### config.mk
export PLATFORM = asap7
export DESIGN_NAME = player_ctrl
export DESIGN_NICKNAME = d
export VERILOG_FILES = /design/src/rtl/player_ctrl.sv
export SDC_FILE = /design/constraint.sdc
export NUM_CORES = 1
export LEC_CHECK = 0
export BUFFER_PORTS_ARGS = -buffer_cell BUFx2_ASAP7_75t_R
export CAP_MARGIN = 20
export CORE_ASPECT_RATIO = 0.9
export CORE_MARGIN = 2
export CORE_UTILIZATION = 27
export CORNER = BC
export CTS_CLUSTER_SIZE = 8
export DETAILED_ROUTE_END_ITERATION = 7
export GPL_ROUTABILITY_DRIVEN = 0
export HOLD_SLACK_MARGIN = 6.0
export SETUP_SLACK_MARGIN = 40.0
export SYNTH_ARGS = -nofsm -noshare
export SYNTH_HDL_FRONTEND = slang
export SYNTH_SLANG_ARGS = --single-unit
### constraint.sdc
# times in ps, capacitances in fF
create_clock -name clk -period 190 [get_ports clk]
set_input_delay 9.5 -clock clk [delete_from_list [all_inputs] [get_ports clk]]
set_output_delay 9.5 -clock clk [all_outputs]
set_load 2 [all_outputs]
### src/rtl/player_ctrl.sv
// ---------------------------------------------------------------------------
// player_ctrl
//
// Controls one player of a simple bat-and-ball game: it detects swing
// presses, decides whether a swing returns the ball, and tracks the player's
// remaining lives until the game is over.
//
// Optional feature macro: PLAYER_COOLDOWN_EN
//   defined   -> after every swing the player is locked out for
//                COOLDOWN_CYCLES clocks before a new swing can start
//   undefined -> a finished swing returns straight to READY
//
// Parameters
//   MAX_LIVES        lives loaded at game start (1 .. 2**LIFE_W-1)
//   LIFE_W           width of the lives output
//   SWING_CYCLES     length of the swing window in clocks (>= 1)
//   COOLDOWN_CYCLES  post-swing lockout in clocks (>= 1), cooldown build only
//
// Ports
//   clk            system clock, everything updates on the rising edge
//   rst            synchronous active-high reset, overrides start_game
//   start_game     level, high while the game runs, low holds in IDLE
//   button         raw swing button, synchronous to clk
//   hittable_ball  level, high while the ball is in this player's hit zone
//   hit            registered one-cycle pulse, ball returned
//   lives          registered remaining lives
//   match          registered level, this player is out of lives
// ---------------------------------------------------------------------------
module player_ctrl #(
    parameter int MAX_LIVES       = 3,
    parameter int LIFE_W          = 2,
    parameter int SWING_CYCLES    = 4,
    parameter int COOLDOWN_CYCLES = 8
) (
    input  logic              clk,
    input  logic              rst,
    input  logic              start_game,
    input  logic              button,
    input  logic              hittable_ball,
    output logic              hit,
    output logic [LIFE_W-1:0] lives,
    output logic              match
);

    // One shared down-counter serves both the swing window and the
    // cooldown, so it is sized for whichever of the two is longer.
    localparam int CNT_MAX = (SWING_CYCLES > COOLDOWN_CYCLES) ? SWING_CYCLES : COOLDOWN_CYCLES;
    localparam int CNT_W   = $clog2(CNT_MAX + 1);

    localparam logic [CNT_W-1:0]  SWING_LOAD = CNT_W'(SWING_CYCLES - 1);
    localparam logic [LIFE_W-1:0] LIVES_INIT = LIFE_W'(MAX_LIVES);

    localparam logic [2:0] ST_IDLE     = 3'd0;
    localparam logic [2:0] ST_READY    = 3'd1;
    localparam logic [2:0] ST_SWING    = 3'd2;
    localparam logic [2:0] ST_OVER     = 3'd4;

    // Where a finished swing goes, and what the counter holds on arrival.
`ifdef PLAYER_COOLDOWN_EN
    localparam logic [2:0]       ST_COOLDOWN      = 3'd3;
    localparam logic [2:0]       ST_AFTER_SWING   = ST_COOLDOWN;
    localparam logic [CNT_W-1:0] AFTER_SWING_LOAD = CNT_W'(COOLDOWN_CYCLES - 1);
`else
    localparam logic [2:0]       ST_AFTER_SWING   = ST_READY;
    localparam logic [CNT_W-1:0] AFTER_SWING_LOAD = '0;
`endif

    logic [2:0]       state;
    logic [CNT_W-1:0] cnt;
    logic             btn_q;
    logic             ball_q;
    logic             returned;

    logic             press;
    logic             ball_rise;
    logic             ball_fall;
    logic             returned_eff;
    logic             in_play;
    logic             hit_now;
    logic             life_loss;

    // Edge detection against last cycle's samples. A new hittable window
    // clears the returned flag in the very cycle it opens, so a swing that
    // is already running can hit a ball that only just arrived; that is why
    // decisions use returned_eff rather than the raw flag.
    assign press        = button & ~btn_q;
    assign ball_rise    = hittable_ball & ~ball_q;
    assign ball_fall    = ~hittable_ball & ball_q;
    assign returned_eff = returned & ~ball_rise;

    // Lives can only be lost while the player is actually playing a ball,
    // never in IDLE or once the game is over.
`ifdef PLAYER_COOLDOWN_EN
    assign in_play = (state == ST_READY) || (state == ST_SWING) || (state == ST_COOLDOWN);
`else
    assign in_play = (state == ST_READY) || (state == ST_SWING);
`endif

    // A hit needs an active swing, a ball in the zone, and a ball that has
    // not already been returned in this window. A ball that leaves the zone
    // without having been returned costs a life.
    assign hit_now   = (state == ST_SWING) && hittable_ball && !returned_eff;
    assign life_loss = in_play && ball_fall && !returned_eff;

    // Main sequencer. Reset and a dropped start_game both bring the player
    // back to a fresh IDLE. Inside the game the state case handles swing
    // timing, and the life-loss check comes last so that running out of
    // lives always wins and moves straight to OVER on the same edge.
    always_ff @(posedge clk) begin
        if (rst) begin
            state    <= ST_IDLE;
            cnt      <= '0;
            btn_q    <= 1'b0;
            ball_q   <= 1'b0;
            returned <= 1'b0;
            hit      <= 1'b0;
            lives    <= LIVES_INIT;
            match    <= 1'b0;
        end else begin
            btn_q  <= button;
            ball_q <= hittable_ball;
            hit    <= 1'b0;

            if (!start_game) begin
                state    <= ST_IDLE;
                cnt      <= '0;
                returned <= 1'b0;
                lives    <= LIVES_INIT;
                match    <= 1'b0;
            end else begin
                case (state)
                    ST_IDLE: begin
                        state    <= ST_READY;
                        cnt      <= '0;
                        returned <= 1'b0;
                        lives    <= LIVES_INIT;
                        match    <= 1'b0;
                    end

                    ST_READY: begin
                        if (press) begin
                            state <= ST_SWING;
                            cnt   <= SWING_LOAD;
                        end
                    end

                    ST_SWING: begin
                        if (hit_now || (cnt == '0)) begin
                            state <= ST_AFTER_SWING;
                            cnt   <= AFTER_SWING_LOAD;
                        end else begin
                            cnt <= cnt - 1'b1;
                        end
                    end

`ifdef PLAYER_COOLDOWN_EN
                    ST_COOLDOWN: begin
                        if (cnt == '0) begin
                            state <= ST_READY;
                        end else begin
                            cnt <= cnt - 1'b1;
                        end
                    end
`endif

                    ST_OVER: begin
                        state <= ST_OVER;
                    end

                    default: begin
                        state <= ST_IDLE;
                        cnt   <= '0;
                    end
                endcase

                if (in_play) begin
                    if (ball_rise) begin
                        returned <= 1'b0;
                    end
                    if (hit_now) begin
                        returned <= 1'b1;
                        hit      <= 1'b1;
                    end
                    if (life_loss) begin
                        if (lives <= LIFE_W'(1)) begin
                            lives <= '0;
                            match <= 1'b1;
                            state <= ST_OVER;
                            cnt   <= '0;
                        end else begin
                            lives <= lives - LIFE_W'(1);
                        end
                    end
                end
            end
        end
    end

endmodule

## After elaboration in Yosys (flattened, before gate mapping)

Cells that the tools add are included.

| storage, ports and cells | value |
|---|---|
| flip-flop bits (word level) | 14 |
| bits in latches | 0 |
| memory bits (writable) | 0 |
| ROM bits | 0 |
| input port bits | 5 |
| logic and storage cells | 60 |
| memories kept | 0 |

| operators by class | value |
|---|---|
| add/sub/neg operators | 2 |
| $mul | 0 |
| div/mod/pow operators | 0 |
| $lt $le $gt $ge | 1 |
| equal/unequal tests | 3 |
| shift operators | 0 |
| mux-type cells | 25 |
| bitwise logic cells | 10 |
| reductions and logical operators | 11 |

Operators by type and width:

| cell | count |
|---|---|
| 2-to-1 mux 4 bit | 5 |
| 2-to-1 mux 3 bit | 5 |
| case mux 3 bit (4 select lines) | 1 |
| case mux 4 bit (3 select lines) | 1 |
| 2-to-1 mux 1 bit | 9 |
| 2-to-1 mux 2 bit | 4 |
| NOT 1 bit | 6 |
| bitwise AND 1 bit | 4 |
| logical AND 1 bit | 4 |
| zero test 4 bit | 1 |
| subtractor 4 x 1 -> 4 bit (second input constant) | 1 |
| == test 3 x 1 -> 1 bit (second input constant) | 1 |
| == test 3 x 2 -> 1 bit (second input constant) | 1 |
| == test 3 bit (second input constant) | 1 |
| zero test 3 bit | 1 |
| OR reduction 3 bit | 1 |
| less-or-equal comparator 2 x 1 -> 1 bit (second input constant) | 1 |
| logical OR 1 bit | 2 |
| OR reduction 2 bit | 1 |
| subtractor 2 x 1 -> 2 bit (second input constant) | 1 |
| zero test 1 bit | 1 |

## Longest topological paths before layout

Gate-level depths: netlist (run 1).

| logic depth | value |
|---|---|
| word-level depth | 12 |
| depth in mapped cells | 6 |
| gate-level depth less buffers | 4 |

## Least setup slack after synthesis (run 1)

No wires, ideal clock.

| timing path | value |
|---|---|
| path kind | flip-flop to flip-flop |
| start point | reg state[1] |
| end point | reg cnt[0] |
| arrival time | 151.7 ps |
| required time | 177.5 ps |
| setup slack | 25.8 ps |
| stages on the path, launching flop included | 7 |
| path through | DFFHQNx1 > BUFx6f > XOR2x1 > AND5x2 > AO221x1 > BUFx6f > AOI211x1 |

| between the ends | value |
|---|---|
| word-level cells in the longest chain between the ends | 9 |
| elaborated cells between the ends (all ways) | 14 |
| classes of those cells | eq/ne: 3; mux: 5; reduce/logical: 6 |

Ends and longest elaborated chain:

| item | line | source |
|---|---|---|
| start: declaration | 68 | `logic [2:0] state;` |
| start signal: assignment | 111 | `state <= ST_IDLE;` |
| start signal: assignment | 125 | `state <= ST_IDLE;` |
| start signal: assignment | 133 | `state <= ST_READY;` |
| == test 3 x 2 -> 1 bit | 96, 102, 131 |  |
| logical AND 1 bit (2 in series) | 102 | `assign hit_now = (state == ST_SWING) && hittable_ball && !returned_eff;` |
| logical OR 1 bit | 148 | `if (hit_now \|\| (cnt == '0)) begin` |
| 2-to-1 mux 4 bit | 148 |  |
| case mux 4 bit (3 select lines) | 131 | `case (state)` |
| 2-to-1 mux 4 bit | 185 | `if (lives <= LIFE_W'(1)) begin` |
| 2-to-1 mux 4 bit | 184 | `if (life_loss) begin` |
| 2-to-1 mux 4 bit (*) | 176 | `if (in_play) begin` |
| end signal: assignment | 152 | `cnt <= cnt - 1'b1;` |
| end: declaration | 69 | `logic [CNT_W-1:0] cnt;` |

Every way passes the cells marked *; elsewhere a longest branch is shown, timed or not.
A chain may end at the register's enable or synchronous reset.

## Worst setup path after layout (run 1)

| timing path | value |
|---|---|
| start point | reg state[0] |
| end point | reg cnt[0] |

The elaborated chain is that of the path after synthesis.

==> reports/results.ini, run 1 <==
[yosys]
synth_top_area_frac = 0.3558
yosysMostFrequentCell = DFFHQNx1
synth_area_leaders = DFFHQNx1 36%, NAND2x1 8.4%, AND2x2 6.1%
synthTopCellsByCount = 14 x DFFHQNx1, 12 x INVx1, 11 x NAND2x1
seq_area_frac_synth = 0.3558
synthXorXnorAreaFrac = 0.02922
synth_cell_types = 23
async_flop_share = 0
synthAdderAreaFrac = 0
yosys.area.top_type = DFFHQNx1
syn_inst = 88
yosys_warnings = 1
ys_ff_latch = 14
netlist_area_um2 = 11.47
syn_area_per_cell_um2 = 0.1304
syn_nets = 93
synth_compound_area_frac = 0.2325
synth_comb_area_leader = simple AND/OR/NAND/NOR gates
synth_top_flop_cell = DFFHQNx1
yosys.area_share.simple = 0.2922

[finish]
syn2layout_area_growth_pct = 32.53
layout-drive-gt1-share = 0.5000
nets = 122
ff_latch_area_um2 = 4.112
fin_cells = 160
multi_input_area_um2 = 6.546
num-fill-cells = 190
antenna_cells = 0

[worst_setup_path]
cp.required_ps = 212
critPathLaunchType = register
worstPathMaxFanout = 5
endpoint_kind = register
critPathKind = register to register
critPathArrivalTime_ps = 178

[sta]
fin_setup_tns_ps = 0
rsz0062_at_grt = yes
hold_violations = 0
finalCritPeriodShare = 0.8210
clock.fmax_mhz = 6410
setup_viol = 0
fin_skew_ps = 2.235
relSlewSlack = 0.8688
final.min_clock_period_ps = 156.0
worst_pin_slew_ps = 41.98
slew_viol_final = 0

[die]
io_pins = 9
die_w_um = 10.87
coreArea_um2 = 40.42
die_y_um = 10.18
initial_core_util = 0.2839
row_count = 22
die_area_um2 = 110.7

[placement]
dpl.cell_count = 138
hpwl_um = 150.4
numPortBuffers = 8

[clock_tree]
root_buffer = BUFx2
cts_buffers = 3
cts_tree = done
numClockSinks = 14
ctsLongestPathBuffers = 2
htree_levels = 1
clkSlewWorstSetupHoldPaths_ps = 19
clock_latency_ps = 32

[detailed_routing]
vias = 819
drcViolationCount = 0
first_iter_violations = 17
avgViaCountPerCell = 5.119
first_pass_iters = 2
ant_nets = 0
finalWirelength_um = 204
avgRoutedWirePerCell_um = 1.275

[grt]
grt.overflow.total = 0
m3_usage = 0.04714
grt_pass1_vias = 777
grt_pass1_wl_um = 338
grtUsageTotal = 0.02423
m4_usage = 0.01669
m2_usage = 0.04647
busiest_layer = M3
grt_max_degree = 9

[hold_path]
min_path_type = input port to register

[flow_run]
maxCapViolCount = 0

[pwr]
power_leakage_uw = 0.01032
power_density_nw_per_um2 = 14290
ir_worst_vdd_uv = 2975

[status]
status = finished clean

[cells by family (layout without fill, tap and decap cells)]
family                 Yosys count  count (layout)
AND/OR/NAND/NOR                 33              33
XOR/XNOR                         2               2
buffers and inverters           16              44
AO/OA/AOI/OAI                   23              23
flip-flops                      14              14
[worst paths after layout]
check,depth (start not counted),endpoint,slack [ps],startpoint
max,5,cnt[0],34,state[0]
min,4,ball_q,10,rst
max reg2reg,5,cnt[0],34,state[0]
min reg2reg,1,cnt[3],41,cnt[3]
[worst max-delay path, stage by stage, from the launching register on]
cell and delay, ps:
DFFHQNx2 51, BUFx3 20, AND2x2 20, NAND2x1 7, AO221x2 34, AOI211x1 13
[sequential cells by signal, indices dropped and copies added (netlist names)]
register and flops:
cnt 4, state 3, lives 2, ball_q 1, btn_q 1, hit 1
match 1, returned 1
[power breakdown]
group	switching (µW)	internal, µW	total [µW]
clock network	37.8	34.0	71.7
logic	15.1	16.6	31.7
registers	1.81	112	114
[per-layer routing]
layer | up-vias | wire length (µm)
M1 | 352 | -
M2 | 433 | 81
M3 | 29 | 102
M7 | - | 0
M6 | 0 | 0
M5 | 0 | 2
M4 | 5 | 17
[cell type report]
class | instances | share of cell area
tap | 44 | 0.08437
clock buffer | 4 | 0.02205
timing repair buffer | 28 | 0.1582
sequential | 14 | 0.2704
inverter | 12 | 0.03452
multi-input combinational | 58 | 0.4305
[placed cells by master, fill, tap and decap left out, types with 4 or more instances in the layout]
master and n:
BUFx2 18, NAND2x1 8, AO21x1 4, DFFHQNx1 12, OA21x2 6, AND2x2 8
INVx1 12, AOI21x1 4, OR3x1 5, BUFx3 10
[through the flow]
step	power, µW	cell area, µm²	util	worst slack [ps]	hold WS (ps)
final	217.3	15.21	0.3763	34.00	10.10
after global routing	223.7	15.21	0.3763	30.19	9.651
after CTS	217.5	14.48	0.3582	32.87	9.273
after detailed placement	142.2	13.01	0.3218	19.28	27.60
after global placement	142.2	13.01	0.3218	21.05	27.00
after floorplan	139.2	11.47	-	31.68	12.45
[what timing repair did]
item | in CTS | in global routing
pin swaps | 6 | 5
hold buffers | 7 | 0
setup buffers | 4 | 7
hold endpoints to repair | 5 | 0
resized for setup | 6 | 1
setup endpoints to repair | 5 | 9
Note: power is estimated with default switching activity, not from simulation.
==> run 2, diff against run 1 <==
Clock period 190 ps to 140 ps, I/O delays scaled along.
==> run 2 against run 1 <==
The flow now finishes with violations (setup timing). Combinational power up 61%. Via count rose by 3.4%. Setup slack worse by 50 ps. Maximum frequency grew 0.20%. Sequential power is 35% higher. Utilization grew 2.3 points. Clock skew is 0.52 ps higher.
==> reports/results.ini, run 2 (synthesized netlist as in run 1, its figures left out) <==
[clock_tree]
root_buffer = BUFx2  ; unchanged
cts_buffers = 3  ; unchanged
cts_tree = done  ; unchanged
ctsLongestPathBuffers = 2  ; unchanged
numClockSinks = 14  ; unchanged
clock_latency_ps = 32  ; about the same
clkSlewWorstSetupHoldPaths_ps = 20  ; was 19 ps
htree_levels = 1  ; unchanged

[flow_run]
maxCapViolCount = 0  ; unchanged

[grt]
grtUsageTotal = 0.02593  ; was 0.02423
grt.overflow.total = 0  ; unchanged
grt_max_degree = 9  ; unchanged
grt_pass1_wl_um = 369  ; was 338 µm
grt_pass1_vias = 830  ; was 777

[sta]
clock.fmax_mhz = 6423  ; was 6410 MHz
setup_viol = 11  ; was 0
slew_viol_final = 0  ; unchanged
hold_violations = 0  ; unchanged
final.min_clock_period_ps = 155.7  ; was 156.0 ps
fin_skew_ps = 2.755  ; was 2.235 ps
relSlewSlack = 0.8967  ; was 0.8688
rsz0062_at_grt = yes  ; unchanged
fin_ws_ps = -15.68  ; was 34.00 ps
worst_pin_slew_ps = 33.06  ; was 41.98 ps
finalCritPeriodShare = 1.112  ; was 0.8210

[placement]
hpwl_um = 171.8  ; was 150.4 µm
placed_area_um2 = 14.17  ; was 13.01 µm²
numPortBuffers = 8  ; unchanged
pre_cts_slack_ps = -25.48  ; was 19.28 ps

[status]
status = complete, but fails checks  ; was finished clean
violations = setup timing

[detailed_routing]
ant_nets = 0  ; unchanged
wl_m3_um = 106  ; was 102 µm
first_iter_violations = 9  ; was 17
wl_m4_um = 17  ; unchanged
avgRoutedWirePerCell_um = 1.298  ; was 1.275 µm
m2_length_um = 91  ; was 81 µm
drcViolationCount = 0  ; unchanged
avgViaCountPerCell = 5.042  ; was 5.119
first_pass_iters = 2  ; unchanged
finalWirelength_um = 218  ; was 204 µm
vias = 847  ; was 819

[pwr]
power_density_nw_per_um2 = 18760  ; was 14290 nW/µm²
power_leakage_uw = 0.01151  ; was 0.01032 µW
ir_worst_vdd_uv = 4856  ; was 2975 µV
p_total_uw = 302.6  ; was 217.3 µW

[hold_path]
min_path_type = input port to register  ; unchanged
min_from = rst  ; unchanged
hold_end = ball_q  ; unchanged
hold_path_depth = 4  ; unchanged

[die]
coreArea_um2 = 40.42  ; unchanged
die_y_um = 10.18  ; unchanged
die_w_um = 10.87  ; unchanged
die_area_um2 = 110.7  ; unchanged
initial_core_util = 0.2839  ; unchanged
row_count = 22  ; unchanged
io_pins = 9  ; unchanged

[finish]
antenna_cells = 0  ; unchanged
layout-drive-gt1-share = 0.5403  ; was 0.5000
reg.largest.list = cnt x4, state x3, lives x2  ; unchanged
finalInstanceArea_um2 = 16.13  ; was 15.21 µm²
largest-register = cnt  ; unchanged
syn2layout_area_growth_pct = 40.54  ; was 32.53%
utilization = 0.3990  ; was 0.3763
ff_latch_area_um2 = 4.097  ; was 4.112 µm²
nets = 130  ; was 122
largest_reg_flops = 4  ; unchanged
multi_input_area_um2 = 6.561  ; was 6.546 µm²
final_common_cell = BUFx3  ; was BUFx2
num-fill-cells = 193  ; was 190
layout_common_cells = 21 x BUFx3, 13 x DFFHQNx1, 13 x BUFx2, 10 x INVx1, 9 x NAND2x1  ; was 18 x BUFx2, 12 x INVx1, 12 x DFFHQNx1, 10 x BUFx3

[worst_setup_path]
rr_worst_depth = 5  ; unchanged
critPathKind = register to register  ; unchanged
cp.required_ps = 166  ; was 212 ps
endpoint_kind = register  ; unchanged
worstPathMaxFanout = 5  ; unchanged
r2r-end = cnt[3]  ; was cnt[0]
critPathArrivalTime_ps = 181  ; was 178 ps
reg2reg_setup_slack_ps = -16  ; was 34 ps
r2r_start = state[0]  ; unchanged
critPathLaunchType = register  ; unchanged

run 2: changes by cell type in the layout (fill, tap and decap cells not counted), sizes merged:
cell  before  now
BUF       32   40
run 2: per-stage QoR:
stage	std cells	hold slack (ps)	TNS (ps)
2_1_floorplan	88	9.947	-81.38
3_3_place_gp	150	24.47	-183.8
3_5_place_dp	150	24.78	-189.8
4_1_cts	168	8.558	-100.0
5_1_grt	168	9.818	-150.3
6_report	168	9.734	-112.4
run 2: repair_timing:
| action | 4_1_cts | 5_1_grt |
|---|---|---|
| hold endpoints to repair | 7 | 0 |
| hold buffers | 6 | 0 |
| endpoints found under the setup margin | 15 | 16 |
| pin swaps | 9 | 5 |
| setup buffers | 8 | 0 |
| resized for setup | 12 | 2 |
run 2: layout make-up:
class | instances | area share
flip-flops and latches | 14 | 0.2541
repair buffers | 36 | 0.2043
inverters | 12 | 0.03436
clock buffers | 4 | 0.02080
well taps | 44 | 0.07957
multi-input cells | 58 | 0.4069
run 2: worst max path at each step:
stage                         from     end  cells past startpoint
after detailed placement  state[1]  cnt[3]                      5
final                     state[0]  cnt[3]                      5
after global routing      state[0]  cnt[0]                      5
after floorplan           state[1]  cnt[0]                      6
after CTS                 state[0]  cnt[3]                      5
after global placement    state[1]  cnt[3]                      5
run 2: worst max-delay path, cell delays in order (launching register included):
cell      delay (ps)
DFFHQNx1          49
BUFx3             25
BUFx6f            14
OR3x1             20
OA211x2           32
NOR3x2             8
run 2: layer usage:
layer	part of all wire	vias to the layer above	GRT usage
M5	0.0092	0	0.005760
M2	0.42	442	0.05291
M7	0	-	0
M3	0.49	32	0.05200
M4	0.078	5	0.01491
M6	0	0	0
M1	-	368	-
run 2: report_power, final:
part,switching (µW),internal [µW]
Combinational,22.9,28.0
Clock,51.6,46.1
Sequential,2.14,152
==> run 3, diff against run 2 <==
Settings changed: TNS_END_PERCENT set to 5.
==> run 3 against run 2 <==
The flow still finishes with violations (setup timing). Design area decreased by 3.4%. Worst hold slack got worse by 1.3 ps. Flip-flop and latch count unchanged. Critical endpoint unchanged. Largest cell class unchanged. Largest power group unchanged.
==> reports/results.ini, run 3 (synthesized netlist as in run 1, its figures left out) <==
[die]
die_w_um = 10.87  ; unchanged
die_y_um = 10.18  ; unchanged
initial_core_util = 0.2839  ; unchanged
die_area_um2 = 110.7  ; unchanged
io_pins = 9  ; unchanged
coreArea_um2 = 40.42  ; unchanged
row_count = 22  ; unchanged

[clock_tree]
clkSlewWorstSetupHoldPaths_ps = 18  ; was 20 ps
ctsLongestPathBuffers = 2  ; unchanged
numClockSinks = 14  ; unchanged
clock_latency_ps = 31  ; was 32 ps
root_buffer = BUFx2  ; unchanged
htree_levels = 1  ; unchanged
cts_tree = done  ; unchanged
cts_buffers = 3  ; unchanged

[finish]
num-fill-cells = 188  ; was 193
syn2layout_area_growth_pct = 35.71  ; was 40.54%
layout_common_cells = 19 x BUFx3, 13 x BUFx2, 12 x DFFHQNx1, 10 x INVx1, 10 x NAND2x1  ; was 21 x BUFx3, 13 x DFFHQNx1, 13 x BUFx2, 10 x INVx1, 9 x NAND2x1
reg.largest.list = cnt x4, state x3, lives x2  ; unchanged
antenna_cells = 0  ; unchanged
final_common_cell = BUFx3  ; unchanged
fin_cells = 164  ; was 168
finalInstanceArea_um2 = 15.57  ; was 16.13 µm²
nets = 127  ; was 130
layout-drive-gt1-share = 0.5167  ; was 0.5403
largest_reg_flops = 4  ; unchanged
utilization = 0.3853  ; was 0.3990
largest-register = cnt  ; unchanged

[pwr]
ir_worst_vdd_uv = 3258  ; was 4856 µV
power_leakage_uw = 0.01095  ; was 0.01151 µW
power_density_nw_per_um2 = 17740  ; was 18760 nW/µm²

[worst_setup_path]
critPathKind = register to register  ; unchanged
critPathArrivalTime_ps = 178  ; was 181 ps
cp.required_ps = 164  ; was 166 ps
worstPathMaxFanout = 4  ; was 5
endpoint_kind = register  ; unchanged
critPathLaunchType = register  ; unchanged

[sta]
setup_viol = 10  ; was 11
final.min_clock_period_ps = 154.1  ; was 155.7 ps
slew_viol_final = 0  ; unchanged
relSlewSlack = 0.9020  ; was 0.8967
worst_pin_slew_ps = 31.36  ; was 33.06 ps
finalCritPeriodShare = 1.101  ; was 1.112
clock.fmax_mhz = 6490  ; was 6423 MHz
fin_ws_ps = -14.09  ; was -15.68 ps
hold_violations = 0  ; unchanged
fin_skew_ps = 2.043  ; was 2.755 ps
fin_setup_tns_ps = -100.9  ; was -112.4 ps
rsz0062_at_grt = yes  ; unchanged

[placement]
numPortBuffers = 8  ; unchanged
placed_area_um2 = 14.20  ; was 14.17 µm²
pre_cts_slack_ps = -26.98  ; was -25.48 ps
dpl.cell_count = 151  ; was 150
hpwl_um = 163.6  ; was 171.8 µm

[detailed_routing]
finalWirelength_um = 210  ; was 218 µm
first_pass_iters = 2  ; unchanged
vias = 841  ; was 847
avgRoutedWirePerCell_um = 1.280  ; was 1.298 µm
ant_nets = 0  ; unchanged
first_iter_violations = 17  ; was 9
drcViolationCount = 0  ; unchanged
wl_m4_um = 17  ; unchanged
avgViaCountPerCell = 5.128  ; was 5.042
wl_m3_um = 101  ; was 106 µm
m2_length_um = 85  ; was 91 µm

[grt]
grt.overflow.total = 0  ; unchanged
grt_max_degree = 8  ; was 9
grtUsageTotal = 0.02587  ; was 0.02593
grt_pass1_wl_um = 365  ; was 369 µm
grt_pass1_vias = 858  ; was 830

[status]
violations = setup timing  ; unchanged
status = complete, but fails checks  ; unchanged

[flow_run]
maxCapViolCount = 0  ; unchanged

[hold_path]
min_path_type = input port to register  ; unchanged

## run 3: changes by cell type in the layout (fill, tap and decap cells not counted)
cell      before  now
DFFHQNx2       1    2
NAND2x2        2    1
DFFHQNx1      13   12
NAND2x1        9   10
INVx2          2    1
AO22x2         1    0
BUFx6f         5    3
BUFx3         21   19
AND2x4         1    0
AO22x1         0    1
INVx4          0    1
AND2x2         7    8
## run 3: timing repair
item	4_1_cts	5_1_grt
setup buffers	4	0
hold buffers	6	0
gates resized for setup	12	3
setup endpoints to repair	15	16
pin swaps	6	1
endpoints found under the hold margin	7	0
## run 3: per-stage QoR
| step | total power (µW) | hold slack (ps) |
|---|---|---|
| floorplan | 189.0 | 9.947 |
| CTS | 278.1 | 7.933 |
| global placement | 198.0 | 24.45 |
| detailed placement | 198.0 | 24.67 |
| finish | 276.3 | 8.439 |
| global route | 284.5 | 8.366 |
## run 3: where the power goes
part / switching, µW / internal [µW]
combinational: 21.5 / 24.3
sequential: 2.32 / 152
clock: 46.6 / 29.1
total: 70.5 / 206
## run 3: metal layers
metal,track usage,vias up,part of all wire
M1,-,361,-
M6,0,0,0
M4,0.01172,8,0.081
M5,0.01152,0,0.024
M2,0.05268,444,0.40
M7,0,-,0
M3,0.05029,28,0.48
## run 3: critical path: stages (launching register included)
cell and delay [ps]:
DFFHQNx2 50, BUFx3 20, NAND2x1 13, OR3x1 25
OA211x2 31, NOR3x2 8
## run 3: cell type report
| type | instances | area, µm² | area share |
|---|---|---|---|
| clock buffer | 3 | 0.2187 | 0.01404 |
| inverter | 12 | 0.5832 | 0.03745 |
| multi-input combinational | 58 | 6.430 | 0.4129 |
| sequential | 14 | 4.112 | 0.2640 |
| tap | 44 | 1.283 | 0.08240 |
| timing repair buffer | 33 | 2.945 | 0.1891 |
## run 3: worst paths after layout
check	from	endpoint	slack (ps)	depth (start not counted)
setup / recovery	state[1]	cnt[3]	-14	5
hold / removal	rst	btn_q	8	4
setup reg to reg	state[1]	cnt[3]	-14	5
hold reg to reg	cnt[3]	cnt[3]	53	2
